### src/rtl/codec_ctrl_req_pkg.sv
// Shared types and constants for the codec control request front end.
// Latency: n/a (types, constants and helpers only).
// Backpressure: n/a.
package codec_ctrl_req_pkg;

    localparam int CLK_HZ_DEF      = 50_000_000;
    localparam int DEBOUNCE_MS_DEF = 20;

    // Cycles a key must hold a new level before the debouncer accepts it.
    function automatic int debounce_cycles(input int clk_hz, input int ms);
        return ms * (clk_hz / 1000);
    endfunction

    localparam int DEBOUNCE_CNT = DEBOUNCE_MS_DEF * (CLK_HZ_DEF / 1000);

    typedef enum logic [1:0] {
        ST_IDLE      = 2'd0,
        ST_ISSUE     = 2'd1,
        ST_GAP       = 2'd2,
        ST_WAIT_IDLE = 2'd3
    } state_e;

    // Request classes, listed in issue priority order.
    typedef enum logic [1:0] {
        REQ_MIC  = 2'd0,
        REQ_VOL  = 2'd1,
        REQ_BCLK = 2'd2,
        REQ_NONE = 2'd3
    } req_cls_e;

    typedef struct packed {
        logic mic;
        logic vol;
        logic bclk;
    } pend_t;

endpackage

### src/rtl/codec_ctrl_req_if.sv
// Control bus between the request front end and the WM8960 init engine.
// Latency: n/a (wires only).
// Backpressure: i2c_idle low holds off new requests; Go strobes are not acknowledged.
interface codec_ctrl_req_if;
    logic       i2c_idle;
    logic       MICB_Power;
    logic       MICB_Go;
    logic [7:0] volume_8;
    logic       vol_Go;
    logic [3:0] BCLK_ctrl;
    logic       BCLK_Go;
    logic       busy;

    modport master (
        input  i2c_idle,
        output MICB_Power, MICB_Go, volume_8, vol_Go, BCLK_ctrl, BCLK_Go, busy
    );

    modport slave (
        output i2c_idle,
        input  MICB_Power, MICB_Go, volume_8, vol_Go, BCLK_ctrl, BCLK_Go, busy
    );
endinterface

### src/rtl/codec_ctrl_req_key_debounce.sv
// Key debouncer: 2-FF sync, stability counter, one-cycle pulse per accepted press.
// Latency: press pulse ~CNT+3 cycles after the raw key settles low.
// Backpressure: none; the pulse is fire-and-forget.
module codec_ctrl_req_key_debounce
    import codec_ctrl_req_pkg::*;
#(
    parameter int CNT = DEBOUNCE_CNT
) (
    input  logic Clk,
    input  logic Rst_n,
    input  logic key_n,
    output logic press
);
    localparam int CW = (CNT > 1) ? $clog2(CNT + 1) : 1;

    logic          sync1_q;
    logic          sync2_q;
    logic          samp_q;
    logic          stable_q;
    logic          press_q;
    logic [CW-1:0] cnt_q;
    logic          settled;
    logic          matured;

    // The synced level has not moved since last cycle and differs from the accepted level.
    assign settled = (sync2_q == samp_q) && (sync2_q != stable_q);
    assign matured = (cnt_q == CW'(CNT - 1));

    // Synchronise the raw key and keep one extra sample to detect changes; released = 1.
    always_ff @(posedge Clk or negedge Rst_n) begin
        if (!Rst_n) begin
            sync1_q <= 1'b1;
            sync2_q <= 1'b1;
            samp_q  <= 1'b1;
        end else begin
            sync1_q <= key_n;
            sync2_q <= sync1_q;
            samp_q  <= sync2_q;
        end
    end

    // Count stable cycles of a new level; any change restarts the count.
    always_ff @(posedge Clk or negedge Rst_n) begin
        if (!Rst_n) begin
            cnt_q <= '0;
        end else if (!settled || matured) begin
            cnt_q <= '0;
        end else begin
            cnt_q <= cnt_q + CW'(1);
        end
    end

    // Accept the new level once mature; only a 1->0 acceptance is a press.
    always_ff @(posedge Clk or negedge Rst_n) begin
        if (!Rst_n) begin
            stable_q <= 1'b1;
            press_q  <= 1'b0;
        end else begin
            press_q <= settled && matured && !sync2_q;
            if (settled && matured) begin
                stable_q <= sync2_q;
            end
        end
    end

    assign press = press_q;

endmodule

### src/rtl/codec_ctrl_req.sv
// Panel-key front end for WM8960 config: settings regs, coalescing pendings, serialised Go strobes.
// Latency: press accepted in IDLE with i2c_idle high -> Go strobe 3 cycles later.
// Backpressure: one request in flight; waits GAP_CYCLES then for i2c_idle before the next.
module codec_ctrl_req
    import codec_ctrl_req_pkg::*;
#(
    parameter int         CLK_HZ      = CLK_HZ_DEF,
    parameter int         DEBOUNCE_MS = DEBOUNCE_MS_DEF,
    parameter logic [7:0] VOL_DEFAULT = 8'd200,
    parameter logic [7:0] VOL_STEP    = 8'd8,
    parameter logic [3:0] BCLK_MAX    = 4'd7,
    parameter int         GAP_CYCLES  = 64
) (
    input  logic             Clk,
    input  logic             Rst_n,
    input  logic             key_vol_up_n,
    input  logic             key_vol_dn_n,
    input  logic             key_mic_n,
    input  logic             key_bclk_n,
    codec_ctrl_req_if.master ctl
);
    localparam int DB_CNT = debounce_cycles(CLK_HZ, DEBOUNCE_MS);
    localparam int GW     = (GAP_CYCLES > 1) ? $clog2(GAP_CYCLES + 1) : 1;

    logic press_up, press_dn, press_mic, press_bclk;
    logic vol_up_only, vol_dn_only;

    logic       mic_r;
    logic [7:0] vol_r;
    logic [3:0] bclk_r;
    logic [8:0] vol_sum;
    logic [7:0] vol_inc, vol_dec;

    pend_t    pend_q;
    state_e   state_q, state_d;
    req_cls_e issue_cls;
    logic [GW-1:0] gap_cnt_q;

    logic       micb_sh_q, micb_go_q;
    logic [7:0] vol_sh_q;
    logic       vol_go_q;
    logic [3:0] bclk_sh_q;
    logic       bclk_go_q;

    codec_ctrl_req_key_debounce #(.CNT(DB_CNT)) u_db_up   (.Clk, .Rst_n, .key_n(key_vol_up_n), .press(press_up));
    codec_ctrl_req_key_debounce #(.CNT(DB_CNT)) u_db_dn   (.Clk, .Rst_n, .key_n(key_vol_dn_n), .press(press_dn));
    codec_ctrl_req_key_debounce #(.CNT(DB_CNT)) u_db_mic  (.Clk, .Rst_n, .key_n(key_mic_n),    .press(press_mic));
    codec_ctrl_req_key_debounce #(.CNT(DB_CNT)) u_db_bclk (.Clk, .Rst_n, .key_n(key_bclk_n),   .press(press_bclk));

    // Up and down in the same cycle cancel out entirely.
    assign vol_up_only = press_up && !press_dn;
    assign vol_dn_only = press_dn && !press_up;

    // Saturating volume step: 9-bit sum clips at 255, subtraction clips at 0.
    always_comb begin
        vol_sum = {1'b0, vol_r} + {1'b0, VOL_STEP};
        vol_inc = vol_sum[8] ? 8'hFF : vol_sum[7:0];
        vol_dec = (vol_r < VOL_STEP) ? 8'h00 : (vol_r - VOL_STEP);
    end

    // Working settings follow presses immediately, whatever the FSM is doing.
    always_ff @(posedge Clk or negedge Rst_n) begin
        if (!Rst_n) begin
            mic_r  <= 1'b0;
            vol_r  <= VOL_DEFAULT;
            bclk_r <= 4'd0;
        end else begin
            if (vol_up_only) begin
                vol_r <= vol_inc;
            end else if (vol_dn_only) begin
                vol_r <= vol_dec;
            end
            if (press_mic) begin
                mic_r <= ~mic_r;
            end
            if (press_bclk) begin
                bclk_r <= (bclk_r == BCLK_MAX) ? 4'd0 : bclk_r + 4'd1;
            end
        end
    end

    // Pending flags: a press sets, issuing clears, and a same-cycle press wins.
    always_ff @(posedge Clk or negedge Rst_n) begin
        if (!Rst_n) begin
            pend_q <= '0;
        end else begin
            pend_q.mic  <= press_mic                      ? 1'b1 :
                           (issue_cls == REQ_MIC)          ? 1'b0 : pend_q.mic;
            pend_q.vol  <= (vol_up_only || vol_dn_only)   ? 1'b1 :
                           (issue_cls == REQ_VOL)          ? 1'b0 : pend_q.vol;
            pend_q.bclk <= press_bclk                     ? 1'b1 :
                           (issue_cls == REQ_BCLK)         ? 1'b0 : pend_q.bclk;
        end
    end

    // FSM state register.
    always_ff @(posedge Clk or negedge Rst_n) begin
        if (!Rst_n) begin
            state_q <= ST_IDLE;
        end else begin
            state_q <= state_d;
        end
    end

    // Next state and issue selection; mic has priority over vol over bclk.
    always_comb begin
        state_d   = state_q;
        issue_cls = REQ_NONE;
        case (state_q)
            ST_IDLE: begin
                if ((pend_q != '0) && ctl.i2c_idle) begin
                    state_d = ST_ISSUE;
                end
            end
            ST_ISSUE: begin
                if (pend_q.mic) begin
                    issue_cls = REQ_MIC;
                end else if (pend_q.vol) begin
                    issue_cls = REQ_VOL;
                end else if (pend_q.bclk) begin
                    issue_cls = REQ_BCLK;
                end
                state_d = ST_GAP;
            end
            ST_GAP: begin
                if (gap_cnt_q == GW'(GAP_CYCLES - 1)) begin
                    state_d = ST_WAIT_IDLE;
                end
            end
            ST_WAIT_IDLE: begin
                if (ctl.i2c_idle) begin
                    state_d = ST_IDLE;
                end
            end
            default: state_d = ST_IDLE;
        endcase
    end

    // Gap counter gives the init engine time to drop i2c_idle before it is trusted.
    always_ff @(posedge Clk or negedge Rst_n) begin
        if (!Rst_n) begin
            gap_cnt_q <= '0;
        end else if (state_q == ST_GAP) begin
            gap_cnt_q <= gap_cnt_q + GW'(1);
        end else begin
            gap_cnt_q <= '0;
        end
    end

    // Shadow outputs load only on issue and stay put until the next issue of that class.
    always_ff @(posedge Clk or negedge Rst_n) begin
        if (!Rst_n) begin
            micb_sh_q <= 1'b0;
            vol_sh_q  <= VOL_DEFAULT;
            bclk_sh_q <= 4'd0;
            micb_go_q <= 1'b0;
            vol_go_q  <= 1'b0;
            bclk_go_q <= 1'b0;
        end else begin
            micb_go_q <= 1'b0;
            vol_go_q  <= 1'b0;
            bclk_go_q <= 1'b0;
            case (issue_cls)
                REQ_MIC: begin
                    micb_sh_q <= mic_r;
                    micb_go_q <= 1'b1;
                end
                REQ_VOL: begin
                    vol_sh_q <= vol_r;
                    vol_go_q <= 1'b1;
                end
                REQ_BCLK: begin
                    bclk_sh_q <= bclk_r;
                    bclk_go_q <= 1'b1;
                end
                default: ;
            endcase
        end
    end

    assign ctl.MICB_Power = micb_sh_q;
    assign ctl.MICB_Go    = micb_go_q;
    assign ctl.volume_8   = vol_sh_q;
    assign ctl.vol_Go     = vol_go_q;
    assign ctl.BCLK_ctrl  = bclk_sh_q;
    assign ctl.BCLK_Go    = bclk_go_q;
    assign ctl.busy       = (state_q != ST_IDLE);

endmodule
### src/flat_wrapper.sv
// flat-port wrapper written by rule: the top's interface ports become plain ports
module codec_ctrl_req_flat import codec_ctrl_req_pkg::*;
#(
    parameter int         CLK_HZ      = CLK_HZ_DEF,
    parameter int         DEBOUNCE_MS = DEBOUNCE_MS_DEF,
    parameter logic [7:0] VOL_DEFAULT = 8'd200,
    parameter logic [7:0] VOL_STEP    = 8'd8,
    parameter logic [3:0] BCLK_MAX    = 4'd7,
    parameter int         GAP_CYCLES  = 64
)
  (Clk, Rst_n, key_vol_up_n, key_vol_dn_n, key_mic_n, key_bclk_n, ctl_i2c_idle, ctl_MICB_Power, ctl_MICB_Go, ctl_volume_8, ctl_vol_Go, ctl_BCLK_ctrl, ctl_BCLK_Go, ctl_busy);
  codec_ctrl_req_if ctl_i ();
  input  logic Clk;
  input  logic Rst_n;
  input  logic key_vol_up_n;
  input  logic key_vol_dn_n;
  input  logic key_mic_n;
  input  logic key_bclk_n;
  input wire logic [$bits(ctl_i.i2c_idle)-1:0] ctl_i2c_idle;
  output wire logic [$bits(ctl_i.MICB_Power)-1:0] ctl_MICB_Power;
  output wire logic [$bits(ctl_i.MICB_Go)-1:0] ctl_MICB_Go;
  output wire logic [$bits(ctl_i.volume_8)-1:0] ctl_volume_8;
  output wire logic [$bits(ctl_i.vol_Go)-1:0] ctl_vol_Go;
  output wire logic [$bits(ctl_i.BCLK_ctrl)-1:0] ctl_BCLK_ctrl;
  output wire logic [$bits(ctl_i.BCLK_Go)-1:0] ctl_BCLK_Go;
  output wire logic [$bits(ctl_i.busy)-1:0] ctl_busy;
  assign ctl_i.i2c_idle = ctl_i2c_idle;
  assign ctl_MICB_Power = ctl_i.MICB_Power;
  assign ctl_MICB_Go = ctl_i.MICB_Go;
  assign ctl_volume_8 = ctl_i.volume_8;
  assign ctl_vol_Go = ctl_i.vol_Go;
  assign ctl_BCLK_ctrl = ctl_i.BCLK_ctrl;
  assign ctl_BCLK_Go = ctl_i.BCLK_Go;
  assign ctl_busy = ctl_i.busy;
  codec_ctrl_req #(.CLK_HZ(CLK_HZ), .DEBOUNCE_MS(DEBOUNCE_MS), .VOL_DEFAULT(VOL_DEFAULT), .VOL_STEP(VOL_STEP), .BCLK_MAX(BCLK_MAX), .GAP_CYCLES(GAP_CYCLES)) u_core (.Clk(Clk), .Rst_n(Rst_n), .key_vol_up_n(key_vol_up_n), .key_vol_dn_n(key_vol_dn_n), .key_mic_n(key_mic_n), .key_bclk_n(key_bclk_n), .ctl(ctl_i));
endmodule
### config.mk
export PLATFORM = asap7
export DESIGN_NAME = codec_ctrl_req_flat
export DESIGN_NICKNAME = d
export VERILOG_FILES = /design/src/rtl/codec_ctrl_req_pkg.sv /design/src/rtl/codec_ctrl_req_if.sv /design/src/rtl/codec_ctrl_req_key_debounce.sv /design/src/rtl/codec_ctrl_req.sv /design/src/flat_wrapper.sv
export SDC_FILE = /design/constraint.sdc
export NUM_CORES = 1
export LEC_CHECK = 0
export BUFFER_PORTS_ARGS = -buffer_cell BUFx2_ASAP7_75t_R
export CAP_MARGIN = 10
export CORE_MARGIN = 0.5
export CORE_UTILIZATION = 62
export CORNER = TC
export DETAILED_ROUTE_END_ITERATION = 10
export PLACE_DENSITY = 0.82
export SETUP_SLACK_MARGIN = 5.0
export SYNTH_ARGS = -nofsm -noshare
export SYNTH_HDL_FRONTEND = slang
export SYNTH_SLANG_ARGS = --single-unit
### constraint.sdc
# times in ps, capacitances in fF
create_clock -name Clk -period 390 [get_ports Clk]
set_clock_uncertainty 5 [all_clocks]
set_input_delay 19.5 -clock Clk [delete_from_list [all_inputs] [get_ports Clk]]
set_output_delay 19.5 -clock Clk [all_outputs]
set_load 0.5 [all_outputs]
### After elaboration in Yosys (flattened, before gate mapping)

Cells that the tools add are included.

* register bits after elaboration: 141
* input port bits: 7
* output and inout port bits: 17
* word-level logic and storage cells: 136

* add/subtract/negate cells: 8
* $lt $le $gt $ge: 1
* equal/unequal tests: 22
* multiplexer cells: 27
* bitwise operators: 1
* reductions and logical operators: 39

Operator list (count)
* adder 20 x 1 -> 20 bit, second input constant: 4
* equality test 20 bit, second input constant: 4
* 2-to-1 mux 20 bit: 4
* 2-to-1 mux 8 bit: 4
* logical AND 1 bit: 15
* 2-to-1 mux 2 bit: 6
* zero test 1 bit: 10
* 2-to-1 mux 1 bit: 10
* nonzero test 2 bit: 5
* adder 8 x 4 -> 9 bit, second input constant: 1
* less-than comparator 8 x 4 -> 1 bit, second input constant: 1
* one-hot mux 2 bit (4 select lines): 1
* subtractor 8 x 4 -> 8 bit, second input constant: 1
* adder 7 x 1 -> 7 bit, second input constant: 1
* equality test 7 x 6 -> 1 bit, second input constant: 1
* 2-to-1 mux 7 bit: 1
* equality test 2 bit, second input constant: 3
* logical OR 1 bit: 5
* adder 4 x 1 -> 4 bit, second input constant: 1
* equality test 1 bit: 4
* equality test 2 x 1 -> 1 bit, second input constant: 2
* equality test 4 x 3 -> 1 bit, second input constant: 1
* zero test 2 bit: 2
* 2-to-1 mux 4 bit: 1
* 6 further kinds: 10

### Longest topological paths before layout

Gate-level depths: netlist of the first run.

* depth after elaboration: 7
* mapped depth: 7
* mapped depth without buffers: 5

### Cells and area by module

Synthesis of the first run repeated with hierarchy kept, for this count alone.

* cell total of the unflattened synthesis: 713
* area, all modules: 105.515 um2

By module, submodules not included
* codec_ctrl_req_key_debounce: instances 4, cells each 131, area each 19.508 um2, sequential area each 9.477 um2
* codec_ctrl_req: instances 1, cells each 189, area each 27.483 um2, sequential area each 14.026 um2

### Worst setup path before layout of the first run

Ideal clock, no wire load.

* path type: reg-to-reg
* start point: register u_core.u_db_mic.cnt_q[0]
* end point: register u_core.u_db_mic.cnt_q[17]
* setup time: 18.8 ps
* arrival: 304.3 ps
* required time: 366.2 ps
* path slack: 61.9 ps
* stages on the path, launching flop included: 7
* buffers on the path: 1
* clock period less this slack: 328.1 ps
* path through: DFFASRHQNx1 > OR5x1 > BUFx3 > OR4x1 > OR4x1 > XOR2x2 > AND2x2

* word-level cells in the longest chain between the ends: 3
* elaborated cells between the ends (all ways): 4
* classes of those cells: 1 x add/sub; 1 x eq/ne; 1 x mux; 1 x reduce/logical

RTL lines
* start, declared: RTL line codec_ctrl_req_key_debounce.sv:21 `logic [CW-1:0] cnt_q;`
* start signal, assigned: RTL line codec_ctrl_req_key_debounce.sv:49 `cnt_q <= cnt_q + CW'(1);`
* branches (longest 2 deep; another with adder 20 x 1 -> 20 bit)
* 2-to-1 mux 20 bit *: RTL line codec_ctrl_req_key_debounce.sv:46 `end else if (!settled || matured) begin`

Mark *: on every way between the ends.
A chain may end at the register's enable or synchronous reset.

### Worst setup path in the final report of the first run

* start point: register u_core.u_db_up.cnt_q[0]
* end point: register u_core.u_db_up.cnt_q[19]

* word-level cells in the longest chain between the ends: 3
* elaborated cells between the ends (all ways): 4
* classes of those cells: 1 x add/sub; 1 x eq/ne; 1 x mux; 1 x reduce/logical

RTL lines (RTL line)
* start, declared: codec_ctrl_req_key_debounce.sv:21
* start signal, assigned: codec_ctrl_req_key_debounce.sv:49
* branches (longest 2 deep; another with adder 20 x 1 -> 20 bit)
* 2-to-1 mux 20 bit *: codec_ctrl_req_key_debounce.sv:46

Marks and branches as above.

==> results of run 1 <==
## worst min-delay path by stage
stage	from	endpoint	slack, ps	cells past startpoint
after detailed placement	key_vol_dn_n	u_core.u_db_dn.sync1_q$_DFF_PN1_	20	1
after floorplan	Rst_n	u_core.ctl.volume_8[3]$_DFFE_PN1P_	-12	0
after global placement	key_vol_up_n	u_core.u_db_up.sync1_q$_DFF_PN1_	20	1
final	ctl_i2c_idle	u_core.state_q[1]$_DFFE_PN0P_	13	6
after global routing	ctl_i2c_idle	u_core.state_q[1]$_DFFE_PN0P_	9	6
after CTS	Rst_n	u_core.pend_q[2]$_DFFE_PN0P_	2	5
## flip-flops by register name (all words and copies together) (netlist names), 2 cells and up
register,count
u_core.u_db_bclk.cnt_q,20
u_core.u_db_dn.cnt_q,20
u_core.u_db_mic.cnt_q,20
u_core.u_db_up.cnt_q,20
u_core.gap_cnt_q,7
u_core.ctl.volume_8,6
u_core.vol_r,6
u_core.bclk_r,4
u_core.ctl.BCLK_ctrl,4
u_core.pend_q,3
u_core.state_q,2
## cell type report
cell class,count,area (sq um),area share
Clock buffer,17,3.368,0.03043
Timing Repair Buffer,56,4.447,0.04018
Tie cell,137,5.992,0.05415
Clock inverter,15,1.866,0.01686
Tap cell,90,2.624,0.02372
Sequential cell,137,51.93,0.4693
Multi-Input combinational cell,389,38.11,0.3444
Inverter,53,2.318,0.02095
## cell usage in the layout, fill, tap and decap left out, drive strengths merged
master     instances
AOI211             1
NOR3               1
AND3              74
NOR2              15
OR2               25
CKINVDC            2
AND5               3
OR4               18
AOI22              1
XOR2              18
XNOR2              6
AND2              26
OA21              18
AO221              1
AOI21              2
OAI21             26
OA211              2
AO32               3
AND4              11
NAND2             68
INV               66
OR5                8
NAND3              1
BUF               73
DFFASRHQN        137
TIEHI            137
AO21              10
OR3               51
## cells by family after synthesis
logic type | Yosys count | synth area share
other cells | 1 | 0.0004666
simple gates | 301 | 0.2905
buf+inv | 71 | 0.03904
xor+xnor | 24 | 0.04106
flops | 137 | 0.5540
compound gates | 64 | 0.07496
## routing by layer
metal,GRT usage,wire [um],vias to the layer above
M7,0,0,-
M6,0,0,0
M5,0.02739,23,0
M4,0.03142,98,35
M3,0.2231,793,324
M2,0.2383,509,3379
M1,-,-,2276
## tightest hold or removal path: stages
cell and delay, ps:
BUFx2 13, BUFx2 16, BUFx2 18, NAND2x1 8, BUFx2 18, OA21x2 23
## report_power, final
group | internal, mW | switching (mW)
Sequential | 0.237 | 0.00349
Clock | 0.200 | 0.186
Combinational | 0.0101 | 0.0252
Total | 0.448 | 0.215
==> flow_metrics.tcl, run 1 <==
set metrics [dict create \
    status "finished clean" \
    drive_above_1_share 0.2289 \
    final_util 0.7463 \
    pin_count 24 \
    cts_made_buffers 17 \
    die_h_um 13.30 \
    ant_nets 0 \
    critical_path_class "flop to flop" \
    slew_viol_final 0 \
    first_iter_violations 213 \
    grt_pass1_vias 5592 \
    hold_slack_ps 12.73 \
    insertion_delay_ps 86 \
    nFillCells 712 \
    worst_path_most_repeated_cell "OR3x1" \
    gr-total-overflow 0 \
    drt_wl_total_um 1424 \
    yosysSeqAreaShare 0.5540 \
    first_pass_iters 4 \
    critPathMaxStageDelay_ps 79 \
    nets 798 \
    syn_inst 598 \
    synth.area.top_cells "DFFASRHQNx1, AND3x1, NAND2x1" \
    area_growth_pct 18.04 \
    hp-class "primary input to flop" \
    placed_area_sq_um 103.2 \
    cts_root_buffer "BUFx4" \
    clk_pin_slew_ps 18 \
    arrival_ps 405 \
    crit_path_end_kind "flop" \
    fp-row-count 45 \
    dieArea_sq_um 176.8 \
    ys_types 29 \
    crit_family "simple AND/OR/NAND/NOR gates" \
    syn_avg_cell_area_sq_um 0.1568 \
    vias 6014 \
    hold_viol_final 0 \
    cpMaxStageDelayCell "OR5x1" \
    finalCritPeriodShare 0.8857 \
    max_freq_mhz 2895 \
    netlist_top_cells_count "DFFASRHQNx1, AND3x1, NAND2x1" \
    min_period_ps 345.4 \
    dpl.hpwl_um 976.9 \
    ys_warn_count 1 \
    cts_max_level 4 \
    rsz0062_at_grt "no" \
    powerDensity_nw_per_um2 5989 \
    cp-startpoint "u_core.u_db_up.cnt_q[0]$_DFF_PN0_" \
    dp_cells 833 \
    setup_viol 0 \
    vdd_drop_max_v 0.002672 \
    io_buffers 23 \
    pre_cts_slack_ps 53.05 \
    synth-seq-cells 137 \
    synth_area_sq_um 93.75 \
    start_util 0.6322 \
    worst_r2r_path_depth 5 \
    yosys.area.top_type "DFFASRHQNx1" \
    start_kind "flop" \
    max_cap_violations 0 \
    cp.depth 5 \
    tns_ps 0 \
    core_sq_um 148.3 \
    worst-path-buf-inv 0 \
    cp-endpoint "u_core.u_db_up.cnt_q[19]$_DFF_PN0_" \
    path_cells "OR5x1, OR3x1, OR3x1, XNOR2x2, AND2x2" \
    tightest_slew_ps 129.4 \
    wl_per_cell_um 1.593 \
    yosys.cell_count.top_type "DFFASRHQNx1" \
    fin_cells 894 \
    hold_buffers 28 \
    layout_setup_ws_ps 44.59 \
    finalInstanceArea_sq_um 110.7 \
    async_reset_ff_frac 1.000 \
    clkSinkCount 137 \
    timing.rr.start "u_core.u_db_up.cnt_q[0]$_DFF_PN0_" \
    die-width_um 13.30 \
    ys.flop_type "DFFASRHQNx1" \
    clockBufferDepth 2 \
    crit_required_ps 449 \
    num_antenna_cells 0 \
    drc_errors 0 \
    gr-usage-all-layers 0.1058 \
    cts_setup_buffers 0 \
    gp_congestion 0.5594 \
    ff2ff_setup_slack_ps 45 \
    regToRegEndpoint "u_core.u_db_up.cnt_q[19]$_DFF_PN0_" \
    grt_pass1_wl_um 2472 \
    power_uw 662.8 \
    critPathMaxFanout 10 \
    relSlewSlack 0.5957 \
    viasPerCell 6.727 \
    cts_tree "built" \
    p_leak_nw 76.34 \
    grt_max_degree 57 \
    synth_top_area_frac 0.5540 \
]
Power figures use the tool's default switching activity.
==> run 2: changes to the inputs <==
--- a/config.mk
+++ b/config.mk
@@ -7,11 +7,11 @@
 export LEC_CHECK = 0
 export BUFFER_PORTS_ARGS = -buffer_cell BUFx2_ASAP7_75t_R
 export CAP_MARGIN = 10
-export CORE_MARGIN = 0.5
-export CORE_UTILIZATION = 62
+export CORE_UTILIZATION = 48
 export CORNER = TC
+export CTS_BUF_LIST = BUFx4_ASAP7_75t_R BUFx8_ASAP7_75t_R
 export DETAILED_ROUTE_END_ITERATION = 10
-export PLACE_DENSITY = 0.82
+export PLACE_DENSITY = 0.66
 export SETUP_SLACK_MARGIN = 5.0
 export SYNTH_ARGS = -nofsm -noshare
 export SYNTH_HDL_FRONTEND = slang
==> run 2 against run 1 <==
Compared with the run above:
- first-iteration DRC count is 2.3% lower
- setup slack improved by 0.35 ps
- cell count grew 1.1%
- critical path depth stayed put
- critical endpoint is now u_core.u_db_bclk.cnt_q[19]$_DFF_PN0_
- clock power is 12% lower
- sequential share of layout area is 0.34 points higher
- sequential cell count unchanged
- fmax is 0.10% higher
- register-to-register slack about the same
- global-route usage shrank 3.4 points
- largest power group unchanged
- die area is 44% higher
==> flow_metrics.tcl, run 2 (synthesis gave the netlist of run 1 again) <==
set metrics [dict create \
    wl_per_cell_um 1.635 \
    cts_tree "built" \
    cts_setup_buffers 0 \
    first_pass_iters 4 \
    num_antenna_cells 0 \
    regToRegEndpoint "u_core.u_db_bclk.cnt_q[19]$_DFF_PN0_" \
    layout_setup_ws_ps 44.95 \
    multi_input_area_sq_um 38.11 \
    critPathMaxFanout 6 \
    min_period_ps 345.1 \
    arrival_ps 398 \
    drive_above_1_share 0.2269 \
    cp-startpoint "u_core.u_db_bclk.cnt_q[0]$_DFF_PN0_" \
    core_sq_um 191.8 \
    hold_viol_final 0 \
    crit_required_ps 443 \
    dieArea_sq_um 255.2 \
    gr-usage-all-layers 0.07220 \
    dpl.hpwl_um 981.5 \
    pin_count 24 \
    nFillCells 964 \
    setup_viol 0 \
    hold_buffers 24 \
    p_leak_nw 74.94 \
    nets 796 \
    power_uw 614.6 \
    clkSinkCount 137 \
    gp_congestion 0.5638 \
    placed_area_sq_um 103.7 \
    finalInstanceArea_sq_um 109.9 \
    die-width_um 15.98 \
    powerDensity_nw_per_um2 5594 \
    clk_pin_slew_ps 18 \
    ant_nets 0 \
    ff2ff_setup_slack_ps 45 \
    insertion_delay_ps 80 \
    grt_max_degree 43 \
    cts_root_buffer "BUFx4" \
    gr-total-overflow 0 \
    final_cell_mix "DFFASRHQNx1, TIEHIx1, AND3x1" \
    grt_pass1_wl_um 2504 \
    vdd_drop_max_v 0.001942 \
    finalCritPeriodShare 0.8848 \
    drc_errors 0 \
    relSlewSlack 0.3848 \
    hp-class "primary input to flop" \
    rsz0062_at_grt "no" \
    drt_wl_total_um 1478 \
    crit_path_end_kind "flop" \
    max_cap_violations 0 \
    final_util 0.5727 \
    first_iter_violations 208 \
    io_buffers 23 \
    route.m4.wl_um 94 \
    m3WireLength_um 773 \
    worst_r2r_path_depth 5 \
    wl_m2_um 585 \
    max_freq_mhz 2898 \
    area_growth_pct 17.20 \
    start_util 0.4887 \
    grt_pass1_vias 5511 \
    critical_path_class "flop to flop" \
    cts_made_buffers 17 \
    ff_latch_area_sq_um 51.93 \
    start_kind "flop" \
    clockBufferDepth 2 \
    cp-endpoint "u_core.u_db_bclk.cnt_q[19]$_DFF_PN0_" \
    viasPerCell 6.623 \
    slew_viol_final 0 \
    fp-row-count 51 \
    die_h_um 15.98 \
    vias 5987 \
    cts-resized-gates 0 \
    timing.rr.start "u_core.u_db_bclk.cnt_q[0]$_DFF_PN0_" \
    pre_cts_slack_ps 52.54 \
    tns_ps 0 \
    tightest_slew_ps 196.9 \
    cts_max_level 4 \
    status "finished clean" \
]
-- run 2: cell types whose count changed in the layout (fill, tap and decap cells not counted) --
cell / previous run / this run
BUFx10: 17 / 1
BUFx2: 50 / 47
BUFx8: 1 / 19
INVx4: 7 / 6
BUFx3: 2 / 4
INVx2: 0 / 5
INVx5: 3 / 0
CKINVDCx5p33: 2 / 0
INVx6: 2 / 0
-- run 2: area by class of cell --
cell class / count / area share
Tie cell: 137 / 0.05454
Clock inverter: 12 / 0.008094
Inverter: 53 / 0.02110
Sequential cell: 137 / 0.4727
Clock buffer: 20 / 0.03118
Multi-Input combinational cell: 389 / 0.3469
Timing Repair Buffer: 54 / 0.03848
Tap cell: 102 / 0.02707
-- run 2: where the power goes --
part | internal, mW | switching [mW]
clock | 0.179 | 0.160
sequential | 0.237 | 0.00347
combinational | 0.00955 | 0.0253
-- run 2: worst max-delay path: stages (launching register included) --
cell and delay [ps]:
DFFASRHQNx1 77, OR5x1 70, OR4x1 58, OR5x1 66, OAI21x1 17, AND3x2 30
-- run 2: metal layers --
metal  global-route usage  part of all wire
M3                 0.1454              0.52
M4                0.02299             0.064
M7                      0                 0
M6                      0                 0
M2                 0.1666              0.40
M5                0.01946             0.016
-- run 2: per-stage QoR --
stage	std cells	hold slack (ps)
6_report	904	5.251
4_1_cts	903	1.138
5_1_grt	904	1.433
3_5_place_dp	847	20.02
2_1_floorplan	734	-12.17
3_3_place_gp	847	19.94
-- run 2: worst min-delay path by stage --
stage                             from                                 end  slack, ps  depth (start not counted)
final                     key_vol_dn_n    u_core.u_db_dn.sync1_q$_DFF_PN1_          5                          5
after CTS                 key_vol_dn_n    u_core.u_db_dn.sync1_q$_DFF_PN1_          1                          5
after floorplan                  Rst_n  u_core.ctl.volume_8[3]$_DFFE_PN1P_        -12                          0
after global placement      key_bclk_n  u_core.u_db_bclk.sync1_q$_DFF_PN1_         20                          1
after detailed placement  key_vol_dn_n    u_core.u_db_dn.sync1_q$_DFF_PN1_         20                          1
after global routing      key_vol_up_n    u_core.u_db_up.sync1_q$_DFF_PN1_          1                          5
==> run 3: changes to the inputs <==
--- a/config.mk
+++ b/config.mk
@@ -11,7 +11,7 @@
 export CORNER = TC
 export CTS_BUF_LIST = BUFx4_ASAP7_75t_R BUFx8_ASAP7_75t_R
 export DETAILED_ROUTE_END_ITERATION = 10
-export PLACE_DENSITY = 0.66
+export PLACE_DENSITY = 0.69
 export SETUP_SLACK_MARGIN = 5.0
 export SYNTH_ARGS = -nofsm -noshare
 export SYNTH_HDL_FRONTEND = slang
==> constraint.sdc (replaced) <==
# times in ps, capacitances in fF
create_clock -name Clk -period 314 [get_ports Clk]
set_clock_uncertainty 5 [all_clocks]
set_input_delay 15.7 -clock Clk [delete_from_list [all_inputs] [get_ports Clk]]
set_output_delay 15.7 -clock Clk [all_outputs]
set_load 0.5 [all_outputs]
==> run 3 against run 2 <==
Compared with the run above:
- hold slack worse by 1.3 ps
- wire length down 0.27%
- clock power grew 29%
- critical path type unchanged
- largest power group unchanged
==> flow_metrics.tcl, run 3 (synthesis gave the netlist of run 1 again) <==
set metrics [dict create \
    grt_pass1_vias 5680 \
    final_cell_mix "DFFASRHQNx1, TIEHIx1, AND3x1" \
    core_sq_um 191.8 \
    gr-total-overflow 0 \
    relSlewSlack 0.5243 \
    cts_made_buffers 17 \
    cts_setup_buffers 0 \
    vias 6128 \
    path_cells "OR5x1, OR4x1, OR5x1, OAI21x1, AND3x2" \
    grt_max_degree 42 \
    clkSinkCount 137 \
    clockBufferDepth 2 \
    finalCritPeriodShare 0.9613 \
    first_pass_iters 4 \
    powerDensity_nw_per_um2 6880 \
    critPathMaxFanout 4 \
    start_util 0.4887 \
    hp-class "primary input to flop" \
    gr-usage-all-layers 0.07284 \
    nFillCells 996 \
    vdd_drop_max_v 0.003647 \
    hold_viol_final 0 \
    worst_path_most_repeated_cell "OR5x1" \
    cts_tree "built" \
    tns_ps 0 \
    drive_above_1_share 0.2678 \
    dpl.hpwl_um 1042 \
    cts_root_buffer "BUFx4" \
    pin_count 24 \
    p_leak_nw 83.58 \
    first_iter_violations 165 \
    rsz0062_at_grt "yes" \
    crit_required_ps 367 \
    clk_pin_slew_ps 17 \
    slew_viol_final 0 \
    fp-row-count 51 \
    ff_latch_area_sq_um 51.93 \
    max_freq_mhz 3313 \
    multi_input_area_sq_um 38.14 \
    dieArea_sq_um 255.2 \
    insertion_delay_ps 78 \
    area_growth_pct 21.45 \
    die_h_um 15.98 \
    arrival_ps 355 \
    cts_max_level 4 \
    dp_cells 887 \
    nets 838 \
    wl_per_cell_um 1.558 \
    num_antenna_cells 0 \
    die-width_um 15.98 \
    grt_pass1_wl_um 2538 \
    drc_errors 0 \
    crit_path_end_kind "flop" \
    io_buffers 23 \
    setup_viol 0 \
    status "finished clean" \
    critPathMaxStageDelay_ps 68 \
    tightest_slew_ps 152.2 \
    ant_nets 0 \
    critical_path_class "flop to flop" \
    fin_cells 946 \
    cpMaxStageDelayCell "DFFASRHQNx1" \
    viasPerCell 6.478 \
    max_cap_violations 0 \
    start_kind "flop" \
    min_period_ps 301.9 \
    gp_congestion 0.5622 \
    drt_wl_total_um 1474 \
]
## run 3: cell types whose count changed in the layout (fill, tap and decap cells not counted), sizes merged
cell / delta
BUF: +47
INV: -5
## run 3: report_power, final
group	switching, mW	internal [mW]	leakage [nW]
Combinational	0.0330	0.0142	57.9
Clock	0.185	0.253	5.98
Sequential	0.00290	0.295	19.7
Total	0.221	0.563	83.6
## run 3: worst paths after layout
kind                       slack, ps                           startpoint  cells after the start                                   end
max in group asynchronous        192                                Rst_n                      5    u_core.ctl.volume_8[7]$_DFFE_PN1P_
min reg2reg                       40    u_core.u_db_mic.sync1_q$_DFF_PN1_                      1     u_core.u_db_mic.sync2_q$_DFF_PN1_
min in group asynchronous          7                                Rst_n                      5      u_core.u_db_bclk.press$_DFF_PN0_
min                                4                         ctl_i2c_idle                      6         u_core.state_q[0]$_DFFE_PN0P_
max reg2reg                       12  u_core.u_db_bclk.cnt_q[3]$_DFF_PN0_                      5  u_core.u_db_bclk.cnt_q[19]$_DFF_PN0_
max                               12  u_core.u_db_bclk.cnt_q[3]$_DFF_PN0_                      5  u_core.u_db_bclk.cnt_q[19]$_DFF_PN0_
## run 3: area by class of cell
type,instances,area share
clock inverters,7,0.004226
tie cells,137,0.05263
repair buffers,96,0.06966
clock buffers,25,0.03586
multi-input cells,389,0.3350
flip-flops and latches,137,0.4561
well taps,102,0.02612
inverters,53,0.02036
## run 3: worst max-delay path: cells and delay by family, from the launching register on
family / cells / cell delay, ps
simple gates: 4 / 190
flops: 1 / 68
compound gates: 1 / 17
## run 3: per-layer routing
metal  vias up  wire, um  track usage
M7           -         0            0
M6           0         0            0
M5           0        15      0.01428
M4          17        99      0.02465
M3         251       764       0.1474
M2        3504       595       0.1708
M1        2356         -            -
## run 3: repair_timing
action | in CTS | in global routing
endpoints found under the setup margin | 0 | 3
resized for setup | 0 | 1
hold endpoints to repair | 49 | 0
hold buffers | 27 | 0
## run 3: metrics by stage
| step | area, sq um | setup slack [ps] | power, mW | utilization | hold WS [ps] |
|---|---|---|---|---|---|
| 3_5_place_dp | 107.3 | 14.85 | 0.3466 | 0.5594 | 16.17 |
| 5_1_grt | 113.9 | 4.226 | 0.8103 | 0.5935 | 1.868 |
| 3_3_place_gp | 107.3 | 16.89 | 0.3461 | 0.5594 | 16.29 |
| 2_1_floorplan | 99.74 | -7.323 | 0.3290 | - | -15.97 |
| 4_1_cts | 113.8 | 10.08 | 0.7894 | 0.5934 | 1.074 |
| 6_report | 113.9 | 12.15 | 0.7833 | 0.5935 | 3.922 |
